===== config.mk =====
export PLATFORM = asap7
export DESIGN_NAME = tmul_result_drain
export DESIGN_NICKNAME = d
export VERILOG_FILES = /design/src/rtl/tmul_pkg.sv /design/src/rtl/tmul_row_fifo.sv /design/src/rtl/tmul_result_drain.sv
export SDC_FILE = /design/constraint.sdc
export NUM_CORES = 2
export LEC_CHECK = 0
export BUFFER_PORTS_ARGS = -buffer_cell BUFx2_ASAP7_75t_R
export CORE_MARGIN = 3
export CORE_UTILIZATION = 55
export CORNER = TC
export DETAILED_ROUTE_END_ITERATION = 16
export GPL_ROUTABILITY_DRIVEN = 0
export PLACE_DENSITY = 0.75
export SYNTH_ARGS = -nofsm -noshare
export SYNTH_HDL_FRONTEND = slang
export SYNTH_SLANG_ARGS = --single-unit

===== constraint.sdc =====
# times in ps, capacitances in fF
create_clock -name clk -period 510 [get_ports clk]
set_input_delay 51 -clock clk [delete_from_list [all_inputs] [get_ports clk]]
set_output_delay 51 -clock clk [all_outputs]
set_load 2 [all_outputs]

===== src/rtl/tmul_pkg.sv =====
// Shared constants and row/column types for the tile multiplier
// datapath and its result drain.
package tmul_pkg;

  localparam int TMUL_N       = 8;
  localparam int TMUL_W       = 64;
  localparam int TMUL_LATENCY = 8;

  typedef logic [TMUL_W-1:0] tmul_col_t;
  typedef tmul_col_t [TMUL_N-1:0] tmul_row_t;

endpackage


===== src/rtl/tmul_row_fifo.sv =====
// Row buffer between multiplier capture and the column serializer.
// Head is read combinationally; push and pop may coincide at any fill.
module tmul_row_fifo
  import tmul_pkg::*;
#(
  parameter int  DEPTH = 4,
  parameter type T     = tmul_row_t
) (
  input  logic                       clk,
  input  logic                       rst,
  input  logic                       push,
  input  logic                       pop,
  input  T                           wdata,
  output T                           head,
  output logic                       empty,
  output logic                       full,
  output logic [$clog2(DEPTH+1)-1:0] cnt
);

  localparam int AW   = $clog2(DEPTH);
  localparam int CNTW = $clog2(DEPTH+1);

  T                mem_q [DEPTH];
  logic [AW-1:0]   wr_q;
  logic [AW-1:0]   rd_q;
  logic [CNTW-1:0] cnt_q;
  logic [CNTW-1:0] cnt_d;
  logic            rd_en;

  assign empty = (cnt_q == '0);
  assign full  = (cnt_q == CNTW'(DEPTH));
  assign rd_en = pop & ~empty;
  assign head  = mem_q[rd_q];
  assign cnt   = cnt_q;

  always_comb begin
    cnt_d = cnt_q;
    unique case ({push, rd_en})
      2'b10:   cnt_d = cnt_q + CNTW'(1);
      2'b01:   cnt_d = cnt_q - CNTW'(1);
      default: ;
    endcase
  end

  always_ff @(posedge clk or negedge rst) begin
    if (!rst) begin
      for (int i = 0; i < DEPTH; i++) begin
        mem_q[i] <= '0;
      end
      wr_q  <= '0;
      rd_q  <= '0;
      cnt_q <= '0;
    end else begin
      if (push) begin
        mem_q[wr_q] <= wdata;
        wr_q        <= wr_q + AW'(1);
      end
      if (rd_en) begin
        rd_q <= rd_q + AW'(1);
      end
      cnt_q <= cnt_d;
    end
  end

endmodule


===== src/rtl/tmul_result_drain.sv =====
// Captures multiplier result rows, buffers them and streams them out
// one column per beat; issue credits keep the row buffer from overflowing.
module tmul_result_drain
  import tmul_pkg::*;
#(
  parameter int N       = TMUL_N,
  parameter int W       = TMUL_W,
  parameter int LATENCY = TMUL_LATENCY,
  parameter int DEPTH   = 4
) (
  input  logic                  clk,
  input  logic                  rst,
  input  logic                  issue_valid,
  output logic                  issue_ready,
  input  logic [N-1:0][W-1:0]   c_in,
  output logic                  out_valid,
  input  logic                  out_ready,
  output logic [W-1:0]          out_data,
  output logic [$clog2(N)-1:0]  out_col,
  output logic                  out_last
);

  localparam int CW  = $clog2(N);
  localparam int CRW = $clog2(DEPTH+1);
  localparam logic [CW-1:0] LAST_COL = CW'(N-1);

  typedef logic [N-1:0][W-1:0] row_t;
  typedef enum logic {S_IDLE, S_SEND} state_e;

  state_e             st_q, st_d;
  logic [CW-1:0]      col_q, col_d;
  logic [CRW-1:0]     cred_q, cred_d;
  logic [LATENCY-1:0] vld_q, vld_d;
  logic               issue_hs;
  logic               beat_hs;
  logic               last_hs;
  logic               push;
  logic               fifo_empty;
  logic               fifo_full;
  logic [CRW-1:0]     fifo_cnt;
  row_t               head;

  assign issue_ready = (cred_q < CRW'(DEPTH));
  assign issue_hs    = issue_valid & issue_ready;
  assign beat_hs     = (st_q == S_SEND) & out_ready;
  assign last_hs     = beat_hs & (col_q == LAST_COL);
  // Credits already bound occupancy; the full check is a safety net.
  assign push        = vld_q[LATENCY-1] & (~fifo_full | last_hs);
  assign vld_d       = LATENCY'({vld_q, issue_hs});

  tmul_row_fifo #(
    .DEPTH (DEPTH),
    .T     (row_t)
  ) u_fifo (
    .clk   (clk),
    .rst   (rst),
    .push  (push),
    .pop   (last_hs),
    .wdata (c_in),
    .head  (head),
    .empty (fifo_empty),
    .full  (fifo_full),
    .cnt   (fifo_cnt)
  );

  always_comb begin
    cred_d = cred_q;
    unique case ({issue_hs, last_hs})
      2'b10:   cred_d = cred_q + CRW'(1);
      2'b01:   cred_d = cred_q - CRW'(1);
      default: ;
    endcase
  end

  // Looking at push lets a row leave the cycle after capture.
  always_comb begin
    st_d      = st_q;
    col_d     = col_q;
    out_valid = 1'b0;
    out_data  = '0;
    out_col   = '0;
    out_last  = 1'b0;
    unique case (st_q)
      S_IDLE: begin
        col_d = '0;
        if (!fifo_empty || push) begin
          st_d = S_SEND;
        end
      end
      S_SEND: begin
        out_valid = 1'b1;
        out_data  = head[col_q];
        out_col   = col_q;
        out_last  = (col_q == LAST_COL);
        if (beat_hs) begin
          if (col_q != LAST_COL) begin
            col_d = col_q + CW'(1);
          end else begin
            col_d = '0;
            if (fifo_cnt == CRW'(1) && !push) begin
              st_d = S_IDLE;
            end
          end
        end
      end
      default: st_d = S_IDLE;
    endcase
  end

  always_ff @(posedge clk or negedge rst) begin
    if (!rst) begin
      st_q   <= S_IDLE;
      col_q  <= '0;
      cred_q <= '0;
      vld_q  <= '0;
    end else begin
      st_q   <= st_d;
      col_q  <= col_d;
      cred_q <= cred_d;
      vld_q  <= vld_d;
    end
  end

endmodule


==> flow_summary.rst <==
.. list-table::
   :header-rows: 1

   * - Metric
     - Value
   * - Result of the run
     - finished, violations left
   * - Failing checks
     - max-slew violations, negative setup slack
   * - Slew at the pin closest to its max-slew limit
     - 352 ps
   * - Cell count of the worst reg-to-reg path
     - 8
   * - Aggregate routed wire length
     - 46.7 mm
   * - Leading cell types by total area after synthesis
     - DFFASRHQNx1 (51%), AO21x1 (13%), NOR2x1 (8.8%)
   * - Post-synthesis share of cell area spent on and, or, nand and nor gates
     - between 10% and 20%
   * - Grt total ovfl
     - 0
   * - Clock tree from TritonCTS
     - done
   * - Primary flip-flop cell chosen by synthesis mapping
     - DFFASRHQNx1
   * - Worst hold path cell count
     - 5
   * - Maximum fanout along the worst path
     - 50
   * - Final routed DRC violation total
     - 0
   * - Detailed Place HPWL
     - 30.0 mm
   * - Worst hold path startpoint
     - c_in[455]
   * - Hold Violations, Final
     - 0
   * - Required arrival time at the worst endpoint
     - 459 ps
   * - Adder-Cell Fraction of Synth Area
     - less than 1%
   * - Clock root cell
     - BUFx16f
   * - Overall power of the completed layout
     - roughly 30 mW
   * - Number of detailed-route iterations in the first pass
     - 6
   * - Highest clock rate
     - 1750 MHz
   * - Finished Core Util
     - 69.2%
   * - Yosys Warn Count
     - 1
   * - Cell family with most CP delay
     - buffers and inverters
   * - Total of fill cells in the finished design
     - 13100
   * - Number of slew-limit violations in the final report
     - 84
   * - Combinational group share of total power
     - 51.9%
   * - Width of the chip
     - 59.0 µm
   * - Portion of the clock cycle consumed by the worst path in the final layout
     - 112%
   * - Port Buf Inserts
     - 585
   * - Switch share
     - a little over a third
   * - Portion of total power attributed to sequential cells
     - between 30% and 40%
   * - Cell type contributing the most total cell area after synthesis
     - DFFASRHQNx1
   * - Fraction of synthesis flops using an asynchronous set or reset pin
     - 100%
   * - Clock Pin Slew Worst Setup and Hold Paths
     - 17 ps
   * - Beginning of the worst register-to-register path
     - col_q[1]$_DFFE_PN0P_
   * - Area fraction of the dominant cell type after synthesis
     - 50.8%
   * - Distinct cell type count after synthesis
     - 31
   * - H-tree lvl count
     - 3
   * - Min setup slack post-route
     - -60.0 ps
   * - Relative contribution of the clock network to total power
     - between 10% and 20%
   * - Crit path launch
     - u_fifo.rd_q[1]$_DFFE_PN0P_
   * - Die height
     - 59.0 µm
   * - Dominant combinational cell family by area after synthesis
     - compound AO/OA/AOI/OAI gates
   * - Crit path launch type
     - flip-flop
   * - Type of the worst setup path
     - flip-flop to primary output
   * - Bufs on Longest Clock Path
     - 3
   * - First-pass GRT wire length
     - roughly 67 mm
   * - Switching pwr
     - 11.0 mW
   * - Post-synthesis instance total
     - around 10000
   * - Total standard cell area after synthesis
     - approximately 0.0015 mm²
   * - Worst hold path type
     - primary input to flip-flop
   * - Area Growth Syn to Fin
     - 24.9%
   * - VDD IR max
     - 7.80 mV
   * - M4 wire length
     - 8.45 mm
   * - Worst path buffer plus inverter count
     - 4
   * - Latest clock arrival within the worst-skew pair
     - 113 ps
   * - IO Pins
     - 586
   * - Post-Route Skew
     - ~13 ps
   * - Total global-route track usage
     - between 10% and 20%
   * - Number of design-rule violations left by the first detailed-router iteration
     - 3531
   * - Slowest cell delay on critical path
     - 70 ps
   * - Final antenna diode count
     - 0
   * - Number of failing setup endpoints in the final timing report
     - 64
   * - Flip-flop and latch count after synthesis
     - 2070
   * - Worst slew slack as a fraction of its limit
     - -10.1%
   * - Number of global-route vias before repair
     - approximately 110k
   * - Area fraction in compound gates after synthesis
     - 23.6%
   * - M2 wire length
     - 12.6 mm
   * - WL M3
     - 23.5 mm
   * - Cell with the largest stage delay on the worst path
     - DFFASRHQNx1
   * - Floorplan Core Area
     - 0.00279 mm²
   * - Fin nets
     - 15700
   * - Pwr/cell area
     - 15600 mW/mm²
   * - Stages on worst setup path
     - 10
   * - Max-cap violations
     - 0
   * - Via count
     - 122000
   * - Critical path endpoint category
     - primary output
   * - Largest net degree at the start of global routing
     - 126
   * - Average detailed-routed wire length per instance
     - 2.95 µm
   * - RSZ-0062 raised after global routing
     - yes
   * - Final standard cell area without fillers
     - about 0.0019 mm²
   * - Share of the synthesized netlist area taken by xor and xnor gates
     - less than 1%
   * - CP cell instances
     - BUFx6f -> BUFx12f -> BUFx10 -> AND2x2 -> AO21x1 -> AOI22x1 -> AND3x1 -> AO21x2 -> AO21x1 -> BUFx2
   * - Most frequent CP cell
     - AO21x1
   * - Sequential cell area fraction in the yosys report
     - 50.8%
   * - Syn avg cell area
     - approximately 0.15 µm²
   * - Critical path arrival
     - 519 ps
   * - Leakage component of the power
     - 1340 nW
   * - Average via count per standard cell
     - 7.72
   * - Internal power
     - approximately 19 mW
   * - Placed Instances
     - 13100
   * - Number of buffers added by the clock tree synthesis step
     - approximately 110
   * - Dpl cell area
     - ~0.0016 mm²
   * - Die Footprint
     - 0.00348 mm²
   * - Fin cells
     - 15800
   * - Rows
     - 195
   * - Antenna viol nets, final
     - 0
   * - Clock net sink count
     - 2070
   * - Share of final-layout standard cells stronger than drive strength 1
     - 36.7%
   * - Shortest clock period the worst path allows after layout
     - around 570 ps
   * - Starting utilization of the core area
     - 55.4%
==> worst paths after layout <==
kind	slack [ps]	end
worst max-delay path	-60	out_data[32]
worst min-delay path	18	u_fifo.mem_q[967]$_DFFE_PN0P_
worst max register to register	14	u_fifo.mem_q[2024]$_DFFE_PN0P_
worst min register to register	41	vld_q[7]$_DFF_PN0_
max in group asynchronous	228	u_fifo.mem_q[1390]$_DFFE_PN0P_
min in group asynchronous	32	u_fifo.mem_q[98]$_DFFE_PN0P_
==> per-stage QoR <==
step | setup TNS, ps | hold slack [ps] | worst slack [ps]
detailed placement | 0 | 47.2 | 20.9
floorplan | 0 | 29.8 | 142
global placement | 0 | 46.9 | 16.6
finish | -2416 | 17.9 | -60.0
CTS | -3212 | 0.0177 | -57.1
global route | -3428 | 6.00 | -69.6
==> per-layer routing <==
layer	global-route usage [%]	part of all wire (%)	vias up
M6	0.382	0.44	12
M4	5.90	18	952
M3	32.4	50	11900
M2	32.8	27	67100
M7	0.106	0.086	-
M1	-	-	42100
M5	3.52	4.0	58
==> cells in the mapped netlist, drive strengths merged (8+ instances only) <==
cell	number
AO21	2469
DFFASRHQN	2070
NOR2	1548
BUF	844
AND2	747
NAND2	707
OA211	482
INV	471
OA21	359
AOI22	162
AND3	106
OR2	100
OR4	66
OAI21	65
AO22	62
AOI21	34
AO221	31
AOI221	31
XNOR2	8
==> worst min-delay path: stages <==
cell and delay [ps]:
BUFx2 16, BUFx2 20, BUFx2 18, BUFx2 20, AO21x1 21
==> cell type report <==
type	count	area, µm²	share of cell area (%)
inverters	471	20.9	1.08
well taps	587	17.1	0.888
tie cells	2070	90.5	4.69
repair inverters	2	0.175	0.00907
repair buffers	3427	290	15.1
clock buffers	164	57.0	2.96
flip-flops and latches	2070	785	40.7
clock inverters	42	5.50	0.285
multi-input cells	6985	662	34.3
==> sequential cells by signal, indices dropped and copies added (netlist names) <==
signal / count
col_q: 3
u_fifo.rd_q: 2
cred_q: 3
u_fifo.mem_q: 2048
st_q: 1
u_fifo.cnt: 3
vld_q: 8
u_fifo.wr_q: 2
==> power by group through the flow <==
| stage | clock (mW) | sequential [mW] | combinational (mW) |
|---|---|---|---|
| 4_1_cts | 4.29 | 10.1 | 14.9 |
| 6_report | 4.31 | 10.2 | 15.6 |
| 3_5_place_dp | 0 | 10.2 | 13.1 |
| 5_1_grt | 4.43 | 10.3 | 16.1 |
| 2_1_floorplan | 0 | 10.0 | 10.9 |
| 3_3_place_gp | 0 | 10.2 | 13.0 |
==> cell usage in the layout, fill, tap and decap left out, types with 66 or more instances in the layout <==
cell / count
AO21x1: 2323
NOR2x1: 1546
AO21x2: 146
OR2x2: 100
DFFASRHQNx1: 2070
AND2x2: 681
BUFx24: 118
BUFx3: 182
OR4x1: 66
BUFx6f: 152
AOI22x1: 162
TIEHIx1: 2070
OA21x2: 359
OA211x2: 482
BUFx2: 2948
NAND2x1: 705
INVx1: 468
==> cells by family (layout without fill, tap and decap cells) <==
group	after synthesis	after routing
AO/OA/AOI/OAI	3695	3695
AND/OR/NAND/NOR	3280	3281
flip-flops	2070	2070
buffers and inverters	1315	4106
XOR/XNOR	8	8
adder cells (fa/ha/maj)	1	1
other	1	2070
==> what timing repair did <==
item                                   in CTS  in global routing
pin swaps                                  69                134
gates resized for setup                   356                246
setup endpoints to repair                  64                 64
hold buffers                             2399                  0
setup buffers                              40                 22
endpoints found under the hold margin    2231                  0
gates cloned                               48                 24
(Power assumes the default switching activity.)
